### src/rtl/ram_copy_engine_if.sv
// RAM port bundle for the cs/we/oe synchronous RAM.
// The master drives the controls; the slave returns read data.
interface ram_copy_engine_if #(
    parameter int DATA_WIDTH = 8,
    parameter int ADDR_WIDTH = 8
);
    logic [ADDR_WIDTH-1:0] ram_address;
    logic [DATA_WIDTH-1:0] ram_din;
    logic [DATA_WIDTH-1:0] ram_dout;
    logic                  ram_cs;
    logic                  ram_we;
    logic                  ram_oe;

    modport master (
        output ram_address,
        output ram_din,
        output ram_cs,
        output ram_we,
        output ram_oe,
        input  ram_dout
    );

    modport slave (
        input  ram_address,
        input  ram_din,
        input  ram_cs,
        input  ram_we,
        input  ram_oe,
        output ram_dout
    );
endinterface

### src/rtl/ram_copy_engine.sv
// Block copy engine: reads a word, then writes it, ascending,
// over one single-port RAM. All outputs are registered.
module ram_copy_engine #(
    parameter int DATA_WIDTH = 8,
    parameter int ADDR_WIDTH = 8
) (
    input  logic                  clk,
    input  logic                  rst,
    input  logic                  start,
    input  logic [ADDR_WIDTH-1:0] src_addr,
    input  logic [ADDR_WIDTH-1:0] dst_addr,
    input  logic [ADDR_WIDTH:0]   len,
    output logic                  busy,
    output logic                  done,
    ram_copy_engine_if.master     ram
);

    typedef enum logic [2:0] {
        IDLE,
        RD_ADDR,
        RD_DATA,
        WR,
        FIN
    } state_t;

    state_t state;
    state_t state_n;

    logic [ADDR_WIDTH-1:0] cur_src;
    logic [ADDR_WIDTH-1:0] cur_src_n;
    logic [ADDR_WIDTH-1:0] cur_dst;
    logic [ADDR_WIDTH-1:0] cur_dst_n;
    logic [ADDR_WIDTH:0]   remaining;
    logic [ADDR_WIDTH:0]   remaining_n;
    logic [DATA_WIDTH-1:0] buffer;
    logic [DATA_WIDTH-1:0] buffer_n;

    logic                  busy_q;
    logic                  busy_n;
    logic                  done_q;
    logic                  done_n;
    logic                  cs_q;
    logic                  cs_n;
    logic                  we_q;
    logic                  we_n;
    logic                  oe_q;
    logic                  oe_n;
    logic [ADDR_WIDTH-1:0] addr_q;
    logic [ADDR_WIDTH-1:0] addr_n;
    logic [DATA_WIDTH-1:0] din_q;
    logic [DATA_WIDTH-1:0] din_n;

    always_ff @(posedge clk) begin
        if (rst) begin
            state     <= IDLE;
            cur_src   <= '0;
            cur_dst   <= '0;
            remaining <= '0;
            buffer    <= '0;
            busy_q    <= 1'b0;
            done_q    <= 1'b0;
            cs_q      <= 1'b0;
            we_q      <= 1'b0;
            oe_q      <= 1'b0;
            addr_q    <= '0;
            din_q     <= '0;
        end else begin
            state     <= state_n;
            cur_src   <= cur_src_n;
            cur_dst   <= cur_dst_n;
            remaining <= remaining_n;
            buffer    <= buffer_n;
            busy_q    <= busy_n;
            done_q    <= done_n;
            cs_q      <= cs_n;
            we_q      <= we_n;
            oe_q      <= oe_n;
            addr_q    <= addr_n;
            din_q     <= din_n;
        end
    end

    // Next-state and pointer updates.
    always_comb begin
        state_n     = state;
        cur_src_n   = cur_src;
        cur_dst_n   = cur_dst;
        remaining_n = remaining;
        buffer_n    = buffer;
        unique case (state)
            IDLE: begin
                if (start) begin
                    cur_src_n   = src_addr;
                    cur_dst_n   = dst_addr;
                    remaining_n = len;
                    state_n     = (len == '0) ? FIN : RD_ADDR;
                end
            end
            RD_ADDR: begin
                state_n = RD_DATA;
            end
            RD_DATA: begin
                buffer_n = ram.ram_dout;
                state_n  = WR;
            end
            WR: begin
                cur_src_n   = cur_src + ADDR_WIDTH'(1);
                cur_dst_n   = cur_dst + ADDR_WIDTH'(1);
                remaining_n = remaining - (ADDR_WIDTH + 1)'(1);
                state_n     = (remaining > (ADDR_WIDTH + 1)'(1)) ? RD_ADDR : FIN;
            end
            FIN: begin
                state_n = IDLE;
            end
            default: begin
                state_n = IDLE;
            end
        endcase
    end

    // Outputs are decoded from the next state so they register in step with it.
    always_comb begin
        busy_n = 1'b0;
        done_n = 1'b0;
        cs_n   = 1'b0;
        we_n   = 1'b0;
        oe_n   = 1'b0;
        addr_n = addr_q;
        din_n  = din_q;
        unique case (state_n)
            IDLE: begin
                busy_n = 1'b0;
            end
            RD_ADDR, RD_DATA: begin
                busy_n = 1'b1;
                cs_n   = 1'b1;
                oe_n   = 1'b1;
                addr_n = cur_src_n;
            end
            WR: begin
                busy_n = 1'b1;
                cs_n   = 1'b1;
                we_n   = 1'b1;
                addr_n = cur_dst_n;
                din_n  = buffer_n;
            end
            FIN: begin
                busy_n = 1'b1;
                done_n = 1'b1;
            end
            default: begin
                busy_n = 1'b0;
            end
        endcase
    end

    assign busy            = busy_q;
    assign done            = done_q;
    assign ram.ram_cs      = cs_q;
    assign ram.ram_we      = we_q;
    assign ram.ram_oe      = oe_q;
    assign ram.ram_address = addr_q;
    assign ram.ram_din     = din_q;

endmodule

### src/flat_wrapper.sv
// flat-port wrapper written by rule: the top's interface ports become plain ports
module ram_copy_engine_flat 
#(
    parameter int DATA_WIDTH = 8,
    parameter int ADDR_WIDTH = 8
)
  (clk, rst, start, src_addr, dst_addr, len, busy, done, ram_ram_address, ram_ram_din, ram_ram_cs, ram_ram_we, ram_ram_oe, ram_ram_dout);
  ram_copy_engine_if #(.DATA_WIDTH(DATA_WIDTH), .ADDR_WIDTH(ADDR_WIDTH)) ram_i ();
  input  logic clk;
  input  logic rst;
  input  logic start;
  input  logic [ADDR_WIDTH-1:0] src_addr;
  input  logic [ADDR_WIDTH-1:0] dst_addr;
  input  logic [ADDR_WIDTH:0] len;
  output logic busy;
  output logic done;
  output wire logic [$bits(ram_i.ram_address)-1:0] ram_ram_address;
  output wire logic [$bits(ram_i.ram_din)-1:0] ram_ram_din;
  output wire logic [$bits(ram_i.ram_cs)-1:0] ram_ram_cs;
  output wire logic [$bits(ram_i.ram_we)-1:0] ram_ram_we;
  output wire logic [$bits(ram_i.ram_oe)-1:0] ram_ram_oe;
  input wire logic [$bits(ram_i.ram_dout)-1:0] ram_ram_dout;
  assign ram_ram_address = ram_i.ram_address;
  assign ram_ram_din = ram_i.ram_din;
  assign ram_ram_cs = ram_i.ram_cs;
  assign ram_ram_we = ram_i.ram_we;
  assign ram_ram_oe = ram_i.ram_oe;
  assign ram_i.ram_dout = ram_ram_dout;
  ram_copy_engine #(.DATA_WIDTH(DATA_WIDTH), .ADDR_WIDTH(ADDR_WIDTH)) u_core (.clk(clk), .rst(rst), .start(start), .src_addr(src_addr), .dst_addr(dst_addr), .len(len), .busy(busy), .done(done), .ram(ram_i));
endmodule
### config.mk
export PLATFORM = ihp-sg13g2
export DESIGN_NAME = ram_copy_engine_flat
export DESIGN_NICKNAME = d
export VERILOG_FILES = /design/src/rtl/ram_copy_engine_if.sv /design/src/rtl/ram_copy_engine.sv /design/src/flat_wrapper.sv
export SDC_FILE = /design/constraint.sdc
export NUM_CORES = 1
export LEC_CHECK = 0
export BUFFER_PORTS_ARGS = -buffer_cell sg13g2_buf_4
export CORE_ASPECT_RATIO = 0.7
export CORE_MARGIN = 24
export CORE_UTILIZATION = 52
export DETAILED_ROUTE_END_ITERATION = 8
export HOLD_SLACK_MARGIN = 0.03
export PLACE_DENSITY_LB_ADDON = 0.08
export SETUP_SLACK_MARGIN = 0.5
export SYNTH_ARGS = -nofsm -noshare
export SYNTH_HDL_FRONTEND = slang
export SYNTH_SLANG_ARGS = --single-unit
### constraint.sdc
create_clock -name clk -period 2.9 [get_ports clk]
set_input_delay 0.435 -clock clk [delete_from_list [all_inputs] [get_ports clk]]
set_output_delay 0.435 -clock clk [all_outputs]
set_load 0.01 [all_outputs]
==> summary.txt, run 1 <==
Power and ir drop
  • Worst vdd ir: 4.59 mV
  • Clock power share: 15.5%
  • Gate power share: 20.9%
  • Sw Ratio: 22.6%
  • Power Internal: 1.27 mW
  • Switch Pwr: 0.371 mW
  • PD cells: 272 mW/mm^2
  • Sequential power share: 63.6%
  • Leak: 198 nW

Hold path
  • Hold Path Stages: 2
  • Min-Delay Path Class: flop to flop
  • Worst Hold Path EP: u_core.ram.ram_address[3]
  • HP Start: u_core.ram.ram_address[3]

Clocking
  • CTS tree: built
  • H-tree lvl count: 3
  • CTS Hold Bufs: 0
  • Post_cts resized: 0
  • Setup bufs post-CTS: 0
  • Clock slew at reported path FFs: 0.05 ns
  • CTS sink cnt: 48
  • Root Buffer: buf_4
  • Worst-Skew Late Latency: 0.24 ns
  • Max clock buf depth: 2
  • CTS Buf Count: 9

Critical path
  • Critical Path AT: 1.78 ns
  • Worst setup SP type: flop
  • Worst-case reg-to-reg path depth: 6
  • Crit. End Element: flop
  • CP Cell Sequence: nand3b_1, buf_1, nor3_2, nand3_1, a221oi_1, o21ai_1
  • Reg-to-reg startpoint: u_core.state[2]
  • Crit path max-delay cell type: nand3b_1
  • Flop2flop setup slack: 1.23 ns
  • Buf+Inv Stages, Crit Path: 1
  • Setup CP Type: flop to flop
  • Critical path data required time: 3.01 ns
  • Critical path's largest stage delay: 0.31 ns
  • R2R Path End: u_core.ram.ram_address[7]
  • Worst-path maximum fanout: 8
  • Crit path max-delay family: simple AND/OR/NAND/NOR gates
  • Critical path launch point: u_core.state[2]

Logic synthesis
  • Unique masters post-synth: 32
  • Top cells by area, synth: dfrbpq_1, a21oi_1, nand2_1, nor2_1, o21ai_1
  • Synth Warn #: 1
  • Post-synthesis sequential area ratio: 48.7%
  • Yosys reg bits: 48
  • Ys flop type: dfrbpq_1
  • Count leader, synth: dfrbpq_1
  • Synth Area per Inst: 15.7 um^2
  • Synth Cell Area: 0.00483 mm^2
  • Synth top area share: 48.7%
  • Cell taking the most area after synthesis: dfrbpq_1
  • Gate Count Post-Synth: 308
  • Most frequent cells after synthesis: dfrbpq_1, a21oi_1, nand2_1, nor2_1, o21ai_1

Detailed routing
  • Via density: 5.96
  • ANT nets after route: 0
  • Residual DRC: 0
  • DRT Pass-1 Iters: 4
  • Total number of vias: 2,504
  • DRT iter0 DRCs: 151
  • Final wirelength: 10,400 um
  • WL/cell: 24.9 um

STA
  • Fin crit period: 1.67 ns
  • Worst Tran Pin Value: 0.316 ns
  • Max-fanout violation count: 0
  • Final Max Slew Viols: 0
  • Fin crit share: 57.5%
  • Clk_skew: 0.00815 ns
  • Slew headroom: 87.4%
  • Setup violators final: 0
  • Setup_tns: 0 ns
  • RSZ-0062 raised after global routing: false
  • Hold Fails Final Rpt: 0
  • WHS: 0.296 ns
  • Maximum clock frequency: 600 MHz

Final layout
  • Final instance area: 0.00606 mm^2
  • Nets: 458
  • Share of layout cells above drive strength 1: 16.7%
  • Register Area: 0.00235 mm^2
  • Diodes inserted: 0
  • Multi-input logic area: 0.00219 mm^2
  • Fillers: 426
  • Area Overhead vs Synth: 25.3%

Die
  • Starting Density: 55.5%
  • Top Ports: 57
  • Die Y-Extent: 129 um
  • Core Rows: 20
  • Die ar.: 0.0210 mm^2
  • Core Area: 0.00871 mm^2
  • # Taps: 0
  • Chip Width: 163 um

Placed design
  • Placed Area: 0.00593 mm^2
  • Input/output buffers: 56
  • Final GP Congestion: 0.537
  • Hpwl dp: 8450 um

Global routing
  • Pin count of the biggest net entering global routing: 9
  • Initial antenna violation count: 0
  • Total gr overflow: 0
  • Total GRT Usage: 6.91%
  • Vias in the first global route: 2,584
  • First-pass GRT wire length: 16,100 um

Status
  • Outcome: complete, no violations

Job
  • Max-Cap Viols: 0
## layout make-up
cell class                      instances  share of cell area, %
Multi-Input combinational cell        224                   36.1
Inverter                               15                   1.35
Timing Repair Buffer                   76                   15.8
Tie cell                               48                   5.75
Sequential cell                        48                   38.8
Clock buffer                            9                   2.16
## placed cells by master (no fill, tap or decap), drive strengths merged
cell type	n
nand3b	3
mux2	4
a22oi	14
nand2	32
or3	2
or2	2
and3	10
nand3	8
and2	8
nor3	14
nand4	8
a221oi	8
a21oi	36
buf	85
xnor2	3
tiehi	48
dfrbpq	48
nor2b	8
a21o	4
o21ai	20
nor4	9
and4	2
nor2	27
inv	15
nand2b	2
## tightest hold or removal path: stages, from the launching register on
cell      delay [ns]
dfrbpq_1        0.19
nand3_1         0.04
o21ai_1         0.04
## through the flow
stage          util (%)  setup WS [ns]  power (mW)  instances
2_1_floorplan         -           1.61        1.27        355
3_3_place_gp       68.0           1.26        1.39        411
3_5_place_dp       68.0           1.20        1.40        411
4_1_cts            69.5           1.28        1.65        420
5_1_grt            69.5           1.12        1.72        420
6_report           69.5           1.23        1.65        420
## registers in the layout, summed over array words and instances, names as in the netlist
| name | count |
|---|---|
| u_core.state | 3 |
| u_core.remaining | 9 |
| u_core.ram.ram_oe | 1 |
| u_core.ram.ram_we | 1 |
| u_core.ram.ram_din | 8 |
| u_core.cur_src | 8 |
| u_core.ram.ram_address | 8 |
| u_core.busy | 1 |
| u_core.ram.ram_cs | 1 |
| u_core.cur_dst | 8 |
## how the worst max path moves through the flow
stage | end | slack, ns | cells past startpoint
finish | u_core.ram.ram_address[7] | 1.23 | 6
global route | u_core.ram.ram_address[2] | 1.12 | 8
CTS | u_core.ram.ram_address[7] | 1.28 | 6
detailed placement | u_core.ram.ram_address[2] | 1.20 | 7
global placement | u_core.ram.ram_address[2] | 1.26 | 7
floorplan | u_core.ram.ram_address[2] | 1.61 | 6
## logic make-up after synthesis
kind of cell,count (synthesis),synth area share (%)
compound gates,82,17.1
xor+xnor,3,0.901
flops,48,48.7
simple gates,135,25.7
other cells,1,0.150
buf+inv,35,5.93
mux,4,1.50
## power by group through the flow
stage                     logic, mW  registers (mW)  clock network [mW]
after floorplan               0.218            1.05                   0
after global placement        0.334            1.06                   0
after detailed placement      0.342            1.06                   0
after CTS                     0.343            1.05               0.262
after global routing          0.383            1.06               0.286
final                         0.344            1.05               0.254
## routing by layer
layer / part of all wire (%) / up-vias / routed length (um) / track usage, %
Metal3: 48 / 58 / 5050 / 12.1
Metal1: - / 1313 / - / -
Metal4: 2.5 / 3 / 265 / 0.0667
Metal2: 49 / 1130 / 5100 / 15.8
Metal5: 0.31 / - / 32 / 0
(Power assumes the default switching activity.)
==> run 2: changes to the inputs <==
Settings changed: ABC_AREA set to 1.
Clock period 2.9 ns to 1.6 ns, I/O delays scaled along.
==> summary.txt, run 2 <==
Clocking
  • CTS Hold Bufs: 0
  • Clock slew at reported path FFs: 0.04 ns
  • Root Buffer: buf_4
  • H-tree lvl count: 3
  • CTS sink cnt: 48
  • Worst-Skew Late Latency: 0.24 ns
  • CTS Buf Count: 9
  • CTS tree: built
  • Max clock buf depth: 2

Job
  • Max-Cap Viols: 0

Die
  • Core Area: 0.00867 mm^2
  • Die ar.: 0.0209 mm^2
  • # Taps: 0
  • Core Rows: 20
  • Chip Width: 163 um
  • Die Y-Extent: 128 um
  • Starting Density: 55.5%
  • Top Ports: 57

STA
  • Clk_skew: 0.00614 ns
  • Worst Tran Pin Value: 0.213 ns
  • RSZ-0062 raised after global routing: true
  • Max-fanout violation count: 0
  • Setup_tns: 0 ns
  • Slew headroom: 91.5%
  • Setup violators final: 0
  • Hold Fails Final Rpt: 0
  • Fin crit share: 76.1%
  • Maximum clock frequency: 821 MHz
  • WHS: 0.154 ns
  • Fin crit period: 1.22 ns
  • Final Max Slew Viols: 0

Status
  • Outcome: complete, no violations

Logic synthesis
  • Ys flop type: dfrbpq_1
  • Synth Cell Area: 0.00481 mm^2
  • Post-synthesis sequential area ratio: 48.9%
  • Most frequent cells after synthesis: nand2_1, dfrbpq_1, a21oi_1, nor2_1
  • Synth Warn #: 1
  • Synth Area per Inst: 14.5 um^2
  • Unique masters post-synth: 29
  • Top cells by area, synth: dfrbpq_1, nand2_1, a21oi_1, nor2_1, o21ai_1
  • Gate Count Post-Synth: 332
  • Cell taking the most area after synthesis: dfrbpq_1
  • Count leader, synth: nand2_1
  • Yosys reg bits: 48
  • Synth top area share: 48.9%

Critical path
  • Crit. End Element: flop
  • Crit path max-delay cell type: dfrbpq_2
  • Critical path's largest stage delay: 0.20 ns
  • Worst-path maximum fanout: 4
  • CP Cell Sequence: nor2_1, nand3_1, nor2_2, a21o_1, nand3_1, buf_4, buf_1, o21ai_1, a21oi_1
  • Critical Path AT: 1.33 ns
  • Critical path depth: 9
  • Buf+Inv Stages, Crit Path: 2
  • Worst-case reg-to-reg path depth: 9
  • Worst setup SP type: flop
  • Crit-path most repeated cell: nand3_1
  • Critical path data required time: 1.71 ns
  • Crit path max-delay family: simple AND/OR/NAND/NOR gates
  • Setup CP Type: flop to flop

Final layout
  • Leading cell type in the layout, fill and taps excluded: buf_4
  • Register Area: 0.00238 mm^2
  • Area Overhead vs Synth: 42.2%
  • Nets: 545
  • Commonest cells after routing, fill and taps aside: buf_4, nand2_1, buf_1
  • Multi-input logic area: 0.00220 mm^2
  • Share of layout cells above drive strength 1: 29.2%
  • Top reg by flops: u_core.remaining
  • Diodes inserted: 0
  • Fillers: 367
  • Max FFs per register: 9

Power and ir drop
  • Sw Ratio: 22.2%
  • PD cells: 445 mW/mm^2
  • Design Power: 3.04 mW
  • Leak: 167 nW
  • Clock power share: 15.2%
  • Sequential power share: 60.5%
  • Switch Pwr: 0.677 mW
  • Power Internal: 2.37 mW
  • Worst vdd ir: 5.44 mV
  • Gate power share: 24.3%

Detailed routing
  • WL/cell: 23.3 um
  • Total number of vias: 2,755
  • DRT iter0 DRCs: 146
  • Residual DRC: 0
  • Final wirelength: 11,800 um
  • DRT Pass-1 Iters: 4
  • Via density: 5.43
  • ANT nets after route: 0

Global routing
  • Vias in the first global route: 2,661
  • Gr busiest metal: Metal2
  • Metal2 Use GR: 19.0%
  • First-pass GRT wire length: 17,300 um
  • GRT Metal3 Usage: 11.5%
  • Initial antenna violation count: 0
  • Pin count of the biggest net entering global routing: 9
  • Grt Metal4 use: 0.178%
  • Total gr overflow: 0
  • Total GRT Usage: 7.42%

Hold path
  • Hold Path Stages: 2
  • Min-Delay Path Class: input port to flop

Placed design
  • Hpwl dp: 8360 um
  • Input/output buffers: 56
  • Final GP Congestion: 0.493
## run 2: routing by layer
layer	vias to the layer above	share of wire (%)	routed length (um)
Metal1	1433	-	-
Metal2	1209	54	6330
Metal3	113	41	4820
Metal4	0	5.6	661
Metal5	-	0	0
## run 2: timing repair
action,4_1_cts,5_1_grt
pin swaps,23,23
endpoints found under the setup margin,27,35
gates resized for setup,36,37
setup buffers,31,26
endpoints found under the hold margin,0,0
## run 2: path summary, 6_finish.rpt
path | start | end | slack [ns]
worst min-delay path | rst | u_core.ram.ram_din[7] | 0.15
worst min register to register | u_core.ram.ram_din[7] | u_core.ram.ram_din[7] | 0.30
worst max register to register | u_core.remaining[7] | u_core.ram.ram_address[5] | 0.38
worst max-delay path | u_core.remaining[7] | u_core.ram.ram_address[5] | 0.38
## run 2: worst register-to-register path: stages (launching register included)
cell      delay, ns
dfrbpq_2       0.20
nor2_1         0.07
nand3_1        0.13
nor2_2         0.11
a21o_1         0.15
nand3_1        0.10
buf_4          0.12
buf_1          0.07
o21ai_1        0.10
a21oi_1        0.06
## run 2: cell type report
cell class              count  share of cell area [%]
clock buffers               9                    1.91
inverters                  28                    2.60
multi-input cells         238                    32.2
flip-flops and latches     48                    34.7
tie cells                  48                    5.09
repair buffers            136                    23.5
## run 2: power by group through the flow
stage / Combinational (mW) / Clock [mW] / Sequential [mW]
after floorplan: 0.313 / 0 / 1.85
after global placement: 0.506 / 0 / 1.85
after detailed placement: 0.520 / 0 / 1.85
after CTS: 0.624 / 0.465 / 1.84
after global routing: 0.807 / 0.509 / 1.85
final: 0.740 / 0.463 / 1.84
## run 2: kinds of logic after synthesis
| family | synth area share (%) |
|---|---|
| compound gates | 15.5 |
| xor+xnor | 0.604 |
| buf+inv | 7.28 |
| flops | 48.9 |
| other cells | 0.151 |
| simple gates | 27.5 |
## run 2: metrics by stage
stage,util (%),worst slack [ns],instances,area [um^2]
final,78.9,0.382,507,6840
after global routing,78.9,0.310,507,6840
after detailed placement,68.6,0.225,441,5950
after CTS,74.6,0.462,481,6470
after floorplan,-,0.549,379,5150
after global placement,68.6,0.268,441,5950
==> run 3: changes to the inputs <==
Settings changed: ABC_AREA 1 to 0.
Clock period 1.6 ns to 1.2 ns, I/O delays scaled along.
==> summary.txt, run 3 (synthesized netlist as in run 1, its figures left out) <==
Die
  • Starting Density: 55.5%
  • Core Area: 0.00871 mm^2
  • Die Y-Extent: 129 um
  • Die ar.: 0.0210 mm^2
  • Top Ports: 57
  • # Taps: 0
  • Core Rows: 20
  • Chip Width: 163 um

Status
  • Outcome: complete, but fails checks
  • Failing checks: negative setup slack

Job
  • Max-Cap Viols: 0

STA
  • Fin crit share: 108%
  • Final Max Slew Viols: 0
  • RSZ-0062 raised after global routing: true
  • WHS: 0.101 ns
  • Setup_tns: -0.733 ns
  • Max-fanout violation count: 0
  • Hold Fails Final Rpt: 0
  • Post-route setup slack: -0.0955 ns
  • Clk_skew: 0.0115 ns
  • Maximum clock frequency: 772 MHz
  • Worst Tran Pin Value: 0.275 ns
  • Setup violators final: 11
  • Fin crit period: 1.30 ns
  • Slew headroom: 89.0%

Final layout
  • Share of layout cells above drive strength 1: 39.0%
  • Top reg by flops: u_core.remaining
  • Area Overhead vs Synth: 65.9%
  • Register Area: 0.00241 mm^2
  • Leading cell type in the layout, fill and taps excluded: buf_1
  • Diodes inserted: 0
  • Max FFs per register: 9
  • Fillers: 197
  • Final instance area: 0.00802 mm^2
  • Nets: 567
  • Commonest cells after routing, fill and taps aside: buf_1, buf_4, tiehi
  • Multi-input logic area: 0.00252 mm^2

Power and ir drop
  • PD cells: 619 mW/mm^2
  • Sw Ratio: 25.9%
  • Leak: 142 nW
  • Gate power share: 33.2%
  • Sequential power share: 51.8%
  • Clock power share: 15.0%
  • Switch Pwr: 1.29 mW
  • Design Power: 4.96 mW
  • Worst vdd ir: 10.5 mV
  • Power Internal: 3.68 mW

Clocking
  • Clock slew at reported path FFs: 0.06 ns
  • Worst-Skew Late Latency: 0.25 ns
  • CTS sink cnt: 48
  • H-tree lvl count: 3
  • CTS tree: built
  • CTS Buf Count: 9
  • CTS Hold Bufs: 0
  • Max clock buf depth: 2
  • Root Buffer: buf_4

Placed design
  • Post-Place Setup Slack: -0.0597 ns
  • Final GP Congestion: 0.534
  • Placed Area: 0.00637 mm^2
  • Input/output buffers: 56
  • Hpwl dp: 8690 um

Detailed routing
  • DRT iter0 DRCs: 392
  • Metal4 WL: 2210 um
  • Metal2 wire length: 8050 um
  • WL/cell: 31.7 um
  • Via density: 6.53
  • Total number of vias: 3,502
  • DRT Pass-1 Iters: 4
  • Final wirelength: 17,000 um
  • ANT nets after route: 0
  • Residual DRC: 0
  • Metal3 WL post-DR: 6710 um

Global routing
  • Total gr overflow: 0
  • Total GRT Usage: 8.71%
  • Pin count of the biggest net entering global routing: 9
  • Initial antenna violation count: 0
  • Vias in the first global route: 3,038
  • First-pass GRT wire length: 20,400 um

Critical path
  • Worst setup SP type: flop
  • Worst-path maximum fanout: 5
  • Crit. End Element: flop
  • Critical path data required time: 1.33 ns
  • Critical Path AT: 1.42 ns
  • Setup CP Type: flop to flop

Hold path
  • Min-Delay Path Class: input port to flop
-- run 3: path summary, 6_finish.rpt --
path	slack [ns]	cells after the start	to	startpoint
worst max-delay path	-0.1	7	u_core.ram.ram_address[0]	u_core.state[0]
worst min-delay path	0.10	2	u_core.ram.ram_we	rst
worst max register to register	-0.1	7	u_core.ram.ram_address[0]	u_core.state[0]
worst min register to register	0.32	2	u_core.remaining[6]	u_core.remaining[6]
-- run 3: layer usage --
| layer | share of wire (%) | track usage (%) | vias to the layer above |
|---|---|---|---|
| Metal2 | 47 | 22.5 | 1606 |
| Metal4 | 13 | 0.111 | 6 |
| Metal3 | 39 | 13.1 | 348 |
| Metal5 | 0.088 | 0.221 | - |
| Metal1 | - | - | 1542 |
-- run 3: repair_timing --
item / in CTS / in global routing
setup buffers: 49 / 22
resized for setup: 93 / 52
endpoints found under the setup margin: 64 / 69
pin swaps: 34 / 35
-- run 3: stage by stage --
stage | utilization, % | cells
final | 92.1 | 536
after global placement | 73.1 | 449
after CTS | 85.9 | 514
after global routing | 92.1 | 536
after floorplan | - | 355
after detailed placement | 73.1 | 449
-- run 3: area by class of cell --
cell class | count | area share, %
clock buffers | 16 | 2.26
inverters | 15 | 1.18
multi-input cells | 224 | 31.4
tie cells | 48 | 4.34
repair buffers | 185 | 30.8
flip-flops and latches | 48 | 30.0
-- run 3: critical path: stages (launching register included) --
cell and delay, ns:
dfrbpq_2 0.23, buf_8 0.09, nor4_1 0.17, nand4_1 0.20
buf_1 0.14, and4_2 0.15, o21ai_1 0.13, a21oi_1 0.06
-- run 3: power by group through the flow --
stage / registers, mW / logic [mW] / clock network (mW)
final: 2.57 / 1.65 / 0.742
after global routing: 2.58 / 1.75 / 0.797
after CTS: 2.55 / 1.33 / 0.717
after detailed placement: 2.56 / 0.955 / 0
after global placement: 2.55 / 0.934 / 0
after floorplan: 2.55 / 0.622 / 0
